==> src/rtl/decode_scan_pkg.sv <==
// Shared types and constants for the 74LS138 scan sequencer.
package decode_scan_pkg;

    typedef enum logic [1:0] {
        IDLE  = 2'd0,
        BLANK = 2'd1,
        DRIVE = 2'd2
    } state_t;

    localparam int NUM_CH = 8;

    // Enable patterns ordered {G3, G2, G1}.
    localparam logic [2:0] G_ON  = 3'b001;
    localparam logic [2:0] G_OFF = 3'b110;

endpackage

==> src/rtl/decode_scan_ctrl_if.sv <==
// Control/decoder bundle between the control logic (master) and the scan sequencer (slave).
interface decode_scan_ctrl_if #(
    parameter int DWELL_W = 8
);
    logic               i_start;
    logic               i_stop;
    logic               i_mode;
    logic [DWELL_W-1:0] i_dwell;
    logic [7:0]         i_mask;
    logic               o_a0;
    logic               o_a1;
    logic               o_a2;
    logic               o_g1;
    logic               o_g2;
    logic               o_g3;
    logic               o_busy;
    logic               o_done;

    modport master (
        output i_start, i_stop, i_mode, i_dwell, i_mask,
        input  o_a0, o_a1, o_a2, o_g1, o_g2, o_g3, o_busy, o_done
    );

    modport slave (
        input  i_start, i_stop, i_mode, i_dwell, i_mask,
        output o_a0, o_a1, o_a2, o_g1, o_g2, o_g3, o_busy, o_done
    );
endinterface

==> src/rtl/scan_next_ch.sv <==
// Combinational channel finder: next set mask bit above the current channel and the lowest set bit.
module scan_next_ch
    import decode_scan_pkg::*;
(
    input  logic [NUM_CH-1:0] i_mask,
    input  logic [2:0]        i_cur,
    output logic [2:0]        o_next,
    output logic [2:0]        o_low,
    output logic              o_found
);

    always_comb begin
        // NOTE: every output gets a default first so no path through the loop infers a latch.
        o_next  = '0;
        o_low   = '0;
        o_found = 1'b0;
        // Walking downward leaves the lowest qualifying index as the final assignment.
        for (int i = NUM_CH - 1; i >= 0; i--) begin
            if (i_mask[i]) begin
                o_low = 3'(i);
                if (i > int'(i_cur)) begin
                    o_next  = 3'(i);
                    o_found = 1'b1;
                end
            end
        end
    end

endmodule

==> src/rtl/decode_scan_ctrl.sv <==
// Scan sequencer driving A0-A2 and G1/G2/G3 of a 74LS138 with blanking between channels.
// Optional feature: define SCAN_MASK_EN to honour MASK; otherwise all 8 channels are scanned.
module decode_scan_ctrl
    import decode_scan_pkg::*;
#(
    parameter int DWELL_W   = 8,
    parameter int BLANK_CYC = 2
) (
    input  logic               i_clk,
    input  logic               i_rst,
    decode_scan_ctrl_if.slave  bus
);

    localparam logic [3:0] BLANK_LD = 4'(BLANK_CYC);

    state_t             r_state;
    logic [2:0]         r_a;
    logic [2:0]         r_g;
    logic               r_busy;
    logic               r_done;
    logic               r_mode;
    logic [DWELL_W-1:0] r_dwell;
    logic [7:0]         r_mask;
    logic [3:0]         r_blank_cnt;
    logic [DWELL_W-1:0] r_dwell_cnt;

    logic [7:0]         w_mask_in;
    logic [7:0]         w_find_mask;
    logic [DWELL_W-1:0] w_dwell_eff;
    logic [2:0]         w_next;
    logic [2:0]         w_low;
    logic               w_found;

`ifdef SCAN_MASK_EN
    assign w_mask_in = bus.i_mask;
`else
    assign w_mask_in = 8'hFF | bus.i_mask;
`endif

    // In IDLE the first channel comes from the mask being latched this cycle.
    assign w_find_mask = (r_state == IDLE) ? w_mask_in : r_mask;
    assign w_dwell_eff = (r_dwell == '0) ? DWELL_W'(1) : r_dwell;

    scan_next_ch u_next (
        .i_mask  (w_find_mask),
        .i_cur   (r_a),
        .o_next  (w_next),
        .o_low   (w_low),
        .o_found (w_found)
    );

    always_ff @(posedge i_clk) begin
        // NOTE: all state uses non-blocking assignments so every register sees pre-edge values.
        if (i_rst) begin
            r_state     <= IDLE;
            r_a         <= '0;
            r_g         <= G_OFF;
            r_busy      <= 1'b0;
            r_done      <= 1'b0;
            r_mode      <= 1'b0;
            r_dwell     <= '0;
            r_mask      <= '0;
            r_blank_cnt <= '0;
            r_dwell_cnt <= '0;
        end else begin
            r_done <= 1'b0;
            if (bus.i_stop) begin
                r_state <= IDLE;
                r_g     <= G_OFF;
                r_busy  <= 1'b0;
            end else begin
                case (r_state)
                    IDLE: begin
                        if (bus.i_start) begin
                            r_mode  <= bus.i_mode;
                            r_dwell <= bus.i_dwell;
                            r_mask  <= w_mask_in;
`ifdef SCAN_MASK_EN
                            if (w_mask_in == 8'h00) begin
                                r_done <= 1'b1;
                            end else
`endif
                            begin
                                r_a         <= w_low;
                                r_blank_cnt <= BLANK_LD;
                                r_busy      <= 1'b1;
                                r_state     <= BLANK;
                            end
                        end
                    end
                    BLANK: begin
                        if (r_blank_cnt <= 4'd1) begin
                            r_state     <= DRIVE;
                            r_g         <= G_ON;
                            r_dwell_cnt <= w_dwell_eff;
                        end else begin
                            r_blank_cnt <= r_blank_cnt - 4'd1;
                        end
                    end
                    DRIVE: begin
                        if (r_dwell_cnt <= DWELL_W'(1)) begin
                            r_g <= G_OFF;
                            if (w_found) begin
                                r_a         <= w_next;
                                r_blank_cnt <= BLANK_LD;
                                r_state     <= BLANK;
                            end else begin
                                r_done <= 1'b1;
                                if (r_mode) begin
                                    r_a         <= w_low;
                                    r_blank_cnt <= BLANK_LD;
                                    r_state     <= BLANK;
                                end else begin
                                    r_busy  <= 1'b0;
                                    r_state <= IDLE;
                                end
                            end
                        end else begin
                            r_dwell_cnt <= r_dwell_cnt - DWELL_W'(1);
                        end
                    end
                    default: r_state <= IDLE;
                endcase
            end
        end
    end

    assign bus.o_a0   = r_a[0];
    assign bus.o_a1   = r_a[1];
    assign bus.o_a2   = r_a[2];
    assign bus.o_g1   = r_g[0];
    assign bus.o_g2   = r_g[1];
    assign bus.o_g3   = r_g[2];
    assign bus.o_busy = r_busy;
    assign bus.o_done = r_done;

endmodule

==> src/flat_wrapper.sv <==
// flat-port wrapper written by rule: the top's interface ports become plain ports
module decode_scan_ctrl_flat import decode_scan_pkg::*;
#(
    parameter int DWELL_W   = 8,
    parameter int BLANK_CYC = 2
)
  (i_clk, i_rst, bus_i_start, bus_i_stop, bus_i_mode, bus_i_dwell, bus_i_mask, bus_o_a0, bus_o_a1, bus_o_a2, bus_o_g1, bus_o_g2, bus_o_g3, bus_o_busy, bus_o_done);
  decode_scan_ctrl_if #(.DWELL_W(DWELL_W)) bus_i ();
  input  logic i_clk;
  input  logic i_rst;
  input wire logic [$bits(bus_i.i_start)-1:0] bus_i_start;
  input wire logic [$bits(bus_i.i_stop)-1:0] bus_i_stop;
  input wire logic [$bits(bus_i.i_mode)-1:0] bus_i_mode;
  input wire logic [$bits(bus_i.i_dwell)-1:0] bus_i_dwell;
  input wire logic [$bits(bus_i.i_mask)-1:0] bus_i_mask;
  output wire logic [$bits(bus_i.o_a0)-1:0] bus_o_a0;
  output wire logic [$bits(bus_i.o_a1)-1:0] bus_o_a1;
  output wire logic [$bits(bus_i.o_a2)-1:0] bus_o_a2;
  output wire logic [$bits(bus_i.o_g1)-1:0] bus_o_g1;
  output wire logic [$bits(bus_i.o_g2)-1:0] bus_o_g2;
  output wire logic [$bits(bus_i.o_g3)-1:0] bus_o_g3;
  output wire logic [$bits(bus_i.o_busy)-1:0] bus_o_busy;
  output wire logic [$bits(bus_i.o_done)-1:0] bus_o_done;
  assign bus_i.i_start = bus_i_start;
  assign bus_i.i_stop = bus_i_stop;
  assign bus_i.i_mode = bus_i_mode;
  assign bus_i.i_dwell = bus_i_dwell;
  assign bus_i.i_mask = bus_i_mask;
  assign bus_o_a0 = bus_i.o_a0;
  assign bus_o_a1 = bus_i.o_a1;
  assign bus_o_a2 = bus_i.o_a2;
  assign bus_o_g1 = bus_i.o_g1;
  assign bus_o_g2 = bus_i.o_g2;
  assign bus_o_g3 = bus_i.o_g3;
  assign bus_o_busy = bus_i.o_busy;
  assign bus_o_done = bus_i.o_done;
  decode_scan_ctrl #(.DWELL_W(DWELL_W), .BLANK_CYC(BLANK_CYC)) u_core (.i_clk(i_clk), .i_rst(i_rst), .bus(bus_i));
endmodule
==> config.mk <==
export PLATFORM = ihp-sg13g2
export DESIGN_NAME = decode_scan_ctrl_flat
export DESIGN_NICKNAME = d
export VERILOG_FILES = /design/src/rtl/decode_scan_pkg.sv /design/src/rtl/decode_scan_ctrl_if.sv /design/src/rtl/scan_next_ch.sv /design/src/rtl/decode_scan_ctrl.sv /design/src/flat_wrapper.sv
export SDC_FILE = /design/constraint.sdc
export NUM_CORES = 1
export LEC_CHECK = 0
export ABC_AREA = 1
export BUFFER_PORTS_ARGS = -buffer_cell sg13g2_buf_2
export CORE_AREA = 35 35 119 122
export DETAILED_ROUTE_END_ITERATION = 8
export DIE_AREA = 0 0 154 157
export HOLD_SLACK_MARGIN = 0.03
export PLACE_DENSITY = 0.74
export SKIP_LAST_GASP = 1
export SYNTH_ARGS = -nofsm -noshare
export SYNTH_HDL_FRONTEND = slang
export SYNTH_HIERARCHICAL = 1
export SYNTH_SLANG_ARGS = --single-unit
==> constraint.sdc <==
create_clock -name i_clk -period 1.9 [get_ports i_clk]
set_input_delay 0.095 -clock i_clk [delete_from_list [all_inputs] [get_ports i_clk]]
set_output_delay 0.095 -clock i_clk [all_outputs]
set_load 0.01 [all_outputs]
==> flow_summary.ini, run 1 <==
[drt]
wl_metal4_um = 170
wl_metal3_mm = 2.76
drc = 0
via_count = 1834
avgViaCountPerCell = 5.27
wl_metal2_mm = 3.34
drt_iter0_markers = 112
drt-total-wl_mm = 6.28
first_pass_iters = 4
postRouteAntennaNets = 0
wl_per_cell_um = 18.0

[synthesis]
ys_ff_latch = 31
netlist.area_leader.share = 0.428
synth_cells = 277
ys_warn_count = 5
syn_area_per_cell_sq_um = 12.8
yosysSeqAreaShare = 0.428
ys.flop_type = dfrbpq_1
yosys.area.top_type = dfrbpq_1
synth_commonest_cells = nand2_1, a21oi_1, inv_1
syn_area_sq_um = 3550
synth.distinct_cells = 27
synth.most_common_cell = nand2_1
synthTopCellsByArea = dfrbpq_1, nand2_1, a21oi_1

[clocking]
postCtsSetupRepairBufs = 0
cts.repair.resized = 0
clock_path_buffers = 2
htree_levels = 3
cts_tree = built
clock-root-buffer = buf_4
clock_sinks = 31
hold_buffers = 0
numCtsBuffers = 9
clkTransAtPathRegs_ns = 0.04
clock_latency_ns = 0.22

[sta]
drv_fanout = 0
period_needed_ns = 1.65
fin_crit_sh = 0.866
hold_viol_final = 0
rsz0062_at_grt = false
fin_skew_ns = 0.00918
setup_violations = 0
timing.setup.tns_ns = 0
tightest_slew_ns = 0.218
final.setup.worst_slack_ns = 0.254
fmax_ghz = 0.607
slew_headroom = 0.913
maxSlewViolCount = 0

[grt]
track_usage = 0.0360
grt_pass1_wl_mm = 9.88
grt_overflow = 0
grt_pass1_vias = 1763
grt_max_degree = 9
antenna_found_initial = 0

[placed_design]
dp_slack_ns = 0.255
hpwl_mm = 4.98
placed_cells = 333
globalplace.congestion = 0.494
numPortBuffers = 20

[die]
std_cell_rows = 22
start_util = 0.511
ios = 29
die_area_sq_um = 24200
coreArea_sq_um = 6950
taps = 0
die_w_um = 154
die_h_um = 157

[worst_hold_path]
hold_class = in -> reg
hold_start = i_rst

[critical_path]
endpoint_kind = register
critical_path_required_ns = 1.99
crit_type = reg -> reg
start_kind = register
reg2reg_from = u_core/r_state[0]
startpoint = u_core/r_state[0]
reg2reg_slack_ns = 0.25
worstPathArrival_ns = 1.73
path_max_fanout = 7
r2r.worst_path.cells = 12
crit_end = u_core/r_blank_cnt[0]
rr_endpoint = u_core/r_blank_cnt[0]

[power]
power_w = 0.00145
ir_drop_uv = 3660
p_per_area_nw_per_um2 = 346
power_leakage_nw = 185

[final_layout]
finalNetCount = 365
nFillCells = 406
instances_no_fill = 348
diodes = 0
area_delta_synth_final_pct = 18.2
drive_gt1_frac = 0.170

[run_status]
outcome = finished, final reports clean

[job]
cap_violations = 0
==> routing by layer <==
metal,global-route usage,share of wire,up-vias
Metal5,0,0.00096,-
Metal4,0,0.027,2
Metal3,0.0580,0.44,37
Metal2,0.0897,0.53,773
Metal1,-,-,1022
==> layout by cell type (no fill, tap or decap), types with 2 or more instances in the layout <==
cell type	n
nor2b_1	5
xnor2_1	3
nand2b_1	4
nor4_1	4
tiehi	31
nor2_2	11
buf_4	10
o21ai_1	22
dfrbpq_2	2
inv_1	36
buf_2	20
nand3_1	16
nand2_1	52
a22oi_1	2
nor3_1	2
dfrbpq_1	29
nand3b_1	2
inv_2	2
buf_1	16
nor2_1	28
nor3_2	2
a21oi_1	36
nand2_2	5
nor2b_2	3
==> kinds of logic after synthesis <==
| group | after synthesis | share of synthesized area |
|---|---|---|
| and+or+nand+nor | 137 | 0.325 |
| AOI/OAI and AO/OA | 61 | 0.159 |
| other | 1 | 0.00205 |
| xor gates and xnor gates | 3 | 0.0123 |
| buffers and inverters | 44 | 0.0737 |
| DFF | 31 | 0.428 |
==> metrics by stage <==
stage,hold slack [ns],util,cell area [sq um]
4_1_cts,0.0497,0.604,4190
2_1_floorplan,0.148,-,3790
3_3_place_gp,0.283,0.579,4020
5_1_grt,0.0469,0.604,4190
6_report,0.0596,0.604,4190
3_5_place_dp,0.287,0.579,4020
==> where the power goes <==
group	total (W)	switching (W)	internal, W
logic	0.000158	0.0000990	0.0000585
registers	0.000928	0.0000123	0.000916
clock network	0.000365	0.000160	0.000204
total	0.00145	0.000272	0.00118
==> area by class of cell <==
cell class	instances	area, sq um	area share
multi-input combinational	201	1780	0.425
clock buffer	14	167	0.0398
tie	31	225	0.0537
timing repair buffer	32	276	0.0658
clock inverter	1	5.44	0.00130
inverter	38	216	0.0515
sequential	31	1520	0.363
==> worst max-delay path, stage by stage (launching register included) <==
cell and delay, ns:
dfrbpq_2 0.20, o21ai_1 0.19, buf_1 0.19, nand3_1 0.12, nand2_1 0.08, nor2_2 0.05
nand3_1 0.07, nor2_1 0.07, nor2b_2 0.10, nor2_2 0.08, nor2b_2 0.16, nand3_1 0.11
a21oi_1 0.09
==> how the worst min path moves through the flow <==
stage,endpoint,cells after the start,slack (ns)
after global routing,u_core/r_dwell_cnt[4],2,0.05
final,u_core/r_dwell_cnt[4],2,0.06
after global placement,u_core/r_mode,2,0.28
after floorplan,u_core/r_mask[0],1,0.15
after CTS,u_core/r_dwell_cnt[4],2,0.05
after detailed placement,u_core/r_mode,2,0.29
==> flip-flops by register name, indices dropped and copies added, names as in the netlist <==
| name | flops |
|---|---|
| u_core/bus.o_busy | 1 |
| u_core/r_mode | 1 |
| u_core/r_dwell_cnt | 8 |
| u_core/bus.o_done | 1 |
| u_core/r_dwell | 8 |
| u_core/r_a | 3 |
| u_core/r_blank_cnt | 4 |
| u_core/r_g | 2 |
| u_core/r_mask | 1 |
| u_core/r_state | 2 |
(Power assumes the default switching activity.)
==> run 2: changes to the inputs <==
--- a/config.mk
+++ b/config.mk
@@ -10,8 +10,10 @@
 export CORE_AREA = 35 35 119 122
 export DETAILED_ROUTE_END_ITERATION = 8
 export DIE_AREA = 0 0 154 157
+export GPL_ROUTABILITY_DRIVEN = 0
 export HOLD_SLACK_MARGIN = 0.03
 export PLACE_DENSITY = 0.74
+export SETUP_SLACK_MARGIN = 0.2
 export SKIP_LAST_GASP = 1
 export SYNTH_ARGS = -nofsm -noshare
 export SYNTH_HDL_FRONTEND = slang
==> constraint.sdc (replaced) <==
create_clock -name i_clk -period 1.9 [get_ports i_clk]
set_input_delay 0.19 -clock i_clk [delete_from_list [all_inputs] [get_ports i_clk]]
set_output_delay 0.19 -clock i_clk [all_outputs]
set_load 0.01 [all_outputs]
==> flow_summary.ini, run 2 (synthesis results as in run 1) <==
[sta]
tightest_slew_ns = 0.241
fin_crit_sh = 0.833
setup_violations = 0
drv_fanout = 0
fmax_ghz = 0.632
maxSlewViolCount = 0
period_needed_ns = 1.58
timing.setup.tns_ns = 0
fin_skew_ns = 0.00514
hold_viol_final = 0
slew_headroom = 0.904
rsz0062_at_grt = false
holdWs_ns = 0.156

[critical_path]
endpoint_kind = register
r2r.worst_path.cells = 12
path_cells = o21ai_1, buf_2, buf_1, a22oi_1, nand3_1, nor2_1, nor2b_2, nor2_2, nor2b_2, nand2_2, nand2_1, a21oi_1
start_kind = register
crit_type = reg -> reg
rr_endpoint = u_core/r_blank_cnt[0]
critical_path_required_ns = 1.99
cp_num_buf_inv = 2
slowest_delay_ns = 0.21
cp_top_family = simple AND/OR/NAND/NOR gates
path_max_fanout = 7
reg2reg_from = u_core/r_state[1]
cpMostUsedCell = nor2b_2
crit_slowest_cell = dfrbpq_2
worstPathArrival_ns = 1.67
reg2reg_slack_ns = 0.32

[final_layout]
nFillCells = 423
design_area_sq_um = 4200
instances_no_fill = 349
layout.cells.most_common = nand2_1
final_cell_mix = nand2_1, inv_1, a21oi_1, tiehi, dfrbpq_1
reg_top3 = u_core/r_dwell: 8 flops, u_core/r_dwell_cnt: 8 flops, u_core/r_blank_cnt: 4 flops
area_delta_synth_final_pct = 18.5
drive_gt1_frac = 0.172
finalNetCount = 366
diodes = 0

[power]
combPwrFrac = 0.110
p_per_area_nw_per_um2 = 345
clock_power_share = 0.251
p_int_w = 0.00118
seqPwrFrac = 0.639
p_sw_w = 0.000272
power_leakage_nw = 181
p_sw_frac = 0.188
ir_drop_uv = 2660

[grt]
track_usage = 0.0369
metal3_usage = 0.0597
grt_pass1_wl_mm = 10.1
busiest_layer = Metal2
grt_overflow = 0
use_metal4 = 0
grtUsagemetal2 = 0.0914
grt_max_degree = 9
grt_pass1_vias = 1782
antenna_found_initial = 0

[run_status]
outcome = finished, final reports clean

[drt]
drc = 0
postRouteAntennaNets = 0
avgViaCountPerCell = 5.14
wl_per_cell_um = 18.4
drt-total-wl_mm = 6.43
first_pass_iters = 4
via_count = 1795
drt_iter0_markers = 106

[die]
std_cell_rows = 22
taps = 0
ios = 29
die_area_sq_um = 24200
coreArea_sq_um = 6950
die_h_um = 157
start_util = 0.511
die_w_um = 154

[clocking]
clock_sinks = 31
numCtsBuffers = 9
cts.repair.resized = 0
clock_latency_ns = 0.22
clock-root-buffer = buf_4
clock_path_buffers = 2
hold_buffers = 0
clkTransAtPathRegs_ns = 0.04
cts_tree = built
htree_levels = 3
postCtsSetupRepairBufs = 0

[job]
cap_violations = 0

[placed_design]
hpwl_mm = 5.17
dpl_cell_area_sq_um = 4020
placed_cells = 333
numPortBuffers = 20

[worst_hold_path]
hold_class = in -> reg
worst_hold_path.endpoint = u_core/r_dwell_cnt[1]
hold_path_depth = 2
hold_start = i_rst
run 2: worst max path at each step:
stage                     slack, ns  depth (start not counted)              start                     to
after detailed placement       0.25                         11  u_core/r_state[0]  u_core/r_blank_cnt[0]
after global placement         0.27                         12  u_core/r_state[0]  u_core/r_blank_cnt[2]
after global routing           0.18                         12  u_core/r_state[1]  u_core/r_blank_cnt[0]
after floorplan               -0.09                         12  u_core/r_state[0]  u_core/r_blank_cnt[2]
final                          0.32                         12  u_core/r_state[1]  u_core/r_blank_cnt[0]
after CTS                      0.23                         12  u_core/r_state[0]  u_core/r_blank_cnt[0]
run 2: worst register-to-register path, stage by stage (launching register included):
cell and delay [ns]:
dfrbpq_2 0.21, o21ai_1 0.08, buf_2 0.12, buf_1 0.11, a22oi_1 0.15, nand3_1 0.16, nor2_1 0.12, nor2b_2 0.15
nor2_2 0.06, nor2b_2 0.11, nand2_2 0.06, nand2_1 0.05, a21oi_1 0.07
run 2: power by group through the flow:
stage	sequential, W	combinational [W]	clock, W
CTS	0.000928	0.000157	0.000379
detailed placement	0.000938	0.000156	0
global route	0.000929	0.000179	0.000404
finish	0.000928	0.000159	0.000364
floorplan	0.000935	0.000117	0
global placement	0.000937	0.000153	0
run 2: per-stage QoR:
stage	setup slack [ns]	total power, W	utilization
after floorplan	-0.0883	0.00105	-
after global placement	0.268	0.00109	0.579
after detailed placement	0.246	0.00109	0.579
after CTS	0.231	0.00146	0.604
after global routing	0.179	0.00151	0.605
final	0.318	0.00145	0.605
run 2: cell type report:
type                       count  area [sq um]  share of cell area
sequential                    31          1520               0.362
clock buffer                  14           167              0.0397
tie                           31           225              0.0535
inverter                      38           216              0.0514
timing repair buffer          33           285              0.0678
multi-input combinational    201          1780               0.424
clock inverter                 1          5.44             0.00130
run 2: routing by layer:
| layer | up-vias | routed length (um) |
|---|---|---|
| Metal5 | - | 0 |
| Metal3 | 35 | 2730 |
| Metal4 | 0 | 121 |
| Metal2 | 731 | 3580 |
| Metal1 | 1029 | - |
==> run 3: changes to the inputs <==
--- a/config.mk
+++ b/config.mk
@@ -7,9 +7,9 @@
 export LEC_CHECK = 0
 export ABC_AREA = 1
 export BUFFER_PORTS_ARGS = -buffer_cell sg13g2_buf_2
-export CORE_AREA = 35 35 119 122
+export CORE_AREA = 35 35 117 120
 export DETAILED_ROUTE_END_ITERATION = 8
-export DIE_AREA = 0 0 154 157
+export DIE_AREA = 0 0 152 155
 export GPL_ROUTABILITY_DRIVEN = 0
 export HOLD_SLACK_MARGIN = 0.03
 export PLACE_DENSITY = 0.74
==> constraint.sdc (replaced) <==
create_clock -name i_clk -period 1.5 [get_ports i_clk]
set_input_delay 0.15 -clock i_clk [delete_from_list [all_inputs] [get_ports i_clk]]
set_output_delay 0.15 -clock i_clk [all_outputs]
set_load 0.01 [all_outputs]
==> flow_summary.ini, run 3 (synthesis results as in run 1) <==
[placed_design]
dp_slack_ns = -0.00904
hpwl_mm = 5.00
placed_cells = 340
numPortBuffers = 20

[critical_path]
cpMostUsedCell = buf_1
cp_num_buf_inv = 7
endpoint_kind = register
path_max_fanout = 6
worstPathArrival_ns = 1.61
slowest_delay_ns = 0.19
start_kind = register
reg2reg_from = u_core/r_state[0]
path_cells = o21ai_1, buf_4, nand3_1, buf_1, buf_1, buf_1, buf_1, buf_1, buf_1, nand2_1, nand2_1, nor2b_2, a21oi_2, nor2_2, a21oi_2, nor2_1
cp_top_family = buffers and inverters
critical_path_required_ns = 1.61
startpoint = u_core/r_state[0]
crit_type = reg -> reg
crit_slowest_cell = dfrbpq_2

[die]
die_w_um = 152
die_h_um = 155
std_cell_rows = 21
taps = 0
die_area_sq_um = 23600
start_util = 0.548
coreArea_sq_um = 6480
ios = 29

[sta]
setup_violations = 0
slew_headroom = 0.887
maxSlewViolCount = 0
period_needed_ns = 1.50
fmax_ghz = 0.667
fin_skew_ns = 0.00801
hold_viol_final = 0
final.setup.worst_slack_ns = 0.00123
fin_crit_sh = 0.999
tightest_slew_ns = 0.284
timing.setup.tns_ns = 0
rsz0062_at_grt = true
drv_fanout = 0

[power]
p_per_area_nw_per_um2 = 419
power_leakage_nw = 147
clock_power_share = 0.253
seqPwrFrac = 0.628
p_int_w = 0.00151
p_sw_w = 0.000365
ir_drop_uv = 4320
p_sw_frac = 0.195
power_w = 0.00187
combPwrFrac = 0.120

[clocking]
clkTransAtPathRegs_ns = 0.04
clock_path_buffers = 2
clock_sinks = 31
cts_tree = built
clock-root-buffer = buf_4
numCtsBuffers = 9
htree_levels = 3
hold_buffers = 0
clock_latency_ns = 0.23

[final_layout]
instances_no_fill = 378
reg_top3 = u_core/r_dwell: 8 flops, u_core/r_dwell_cnt: 8 flops, u_core/r_blank_cnt: 4 flops
diodes = 0
drive_gt1_frac = 0.206
nFillCells = 333
regArea_sq_um = 1520
area_delta_synth_final_pct = 26.0
finalNetCount = 395
layout.cells.most_common = nand2_1
multi_input_area_sq_um = 1830
final_cell_mix = nand2_1, buf_1, inv_1, a21oi_1, tiehi

[grt]
grt_overflow = 0
grt_pass1_vias = 1869
grt_pass1_wl_mm = 10.8
track_usage = 0.0393
antenna_found_initial = 0
grt_max_degree = 9

[drt]
drc = 0
via_count = 1937
first_pass_iters = 4
drt-total-wl_mm = 6.87
wl_per_cell_um = 18.2
postRouteAntennaNets = 0
avgViaCountPerCell = 5.12
drt_iter0_markers = 145

[worst_hold_path]
hold_class = in -> reg
hold_start = i_rst

[run_status]
outcome = finished, final reports clean

[job]
cap_violations = 0
-- run 3: path summary, 6_finish.rpt --
kind / endpoint / depth (start not counted) / slack (ns)
hold / removal: u_core/r_a[1] / 2 / 0.12
hold reg to reg: u_core/bus.o_busy / 2 / 0.30
setup / recovery: u_core/r_a[0] / 16 / 0.001
setup reg to reg: u_core/r_a[0] / 16 / 0.001
-- run 3: timing repair --
action,CTS,global route
setup buffers,20,3
hold endpoints to repair,0,0
pin swaps,9,6
gates cloned,0,0
setup endpoints to repair,7,14
gates resized for setup,5,13
-- run 3: area by class of cell --
| cell class | instances | share of cell area |
|---|---|---|
| Clock inverter | 1 | 0.00122 |
| Sequential cell | 31 | 0.341 |
| Timing Repair Buffer | 62 | 0.113 |
| Inverter | 38 | 0.0491 |
| Tie cell | 31 | 0.0503 |
| Clock buffer | 14 | 0.0373 |
| Multi-Input combinational cell | 201 | 0.408 |
-- run 3: layer usage --
layer / vias to the layer above / GRT usage / wire length [um]
Metal5: - / 0 / 0
Metal4: 0 / 0 / 223
Metal3: 39 / 0.0620 / 2920
Metal2: 814 / 0.0995 / 3730
Metal1: 1084 / - / -
-- run 3: power by group through the flow --
stage	sequential [W]	clock [W]	combinational, W
after floorplan	0.00118	0	0.000148
after global placement	0.00119	0	0.000199
after detailed placement	0.00119	0	0.000203
after CTS	0.00117	0.000484	0.000214
after global routing	0.00118	0.000510	0.000252
final	0.00117	0.000473	0.000224
-- run 3: metrics by stage --
stage | area [sq um] | utilization | hold WS (ns)
2_1_floorplan | 3790 | - | 0.203
3_3_place_gp | 4070 | 0.629 | 0.290
3_5_place_dp | 4070 | 0.629 | 0.291
4_1_cts | 4410 | 0.681 | 0.117
5_1_grt | 4470 | 0.690 | 0.113
6_report | 4470 | 0.690 | 0.118
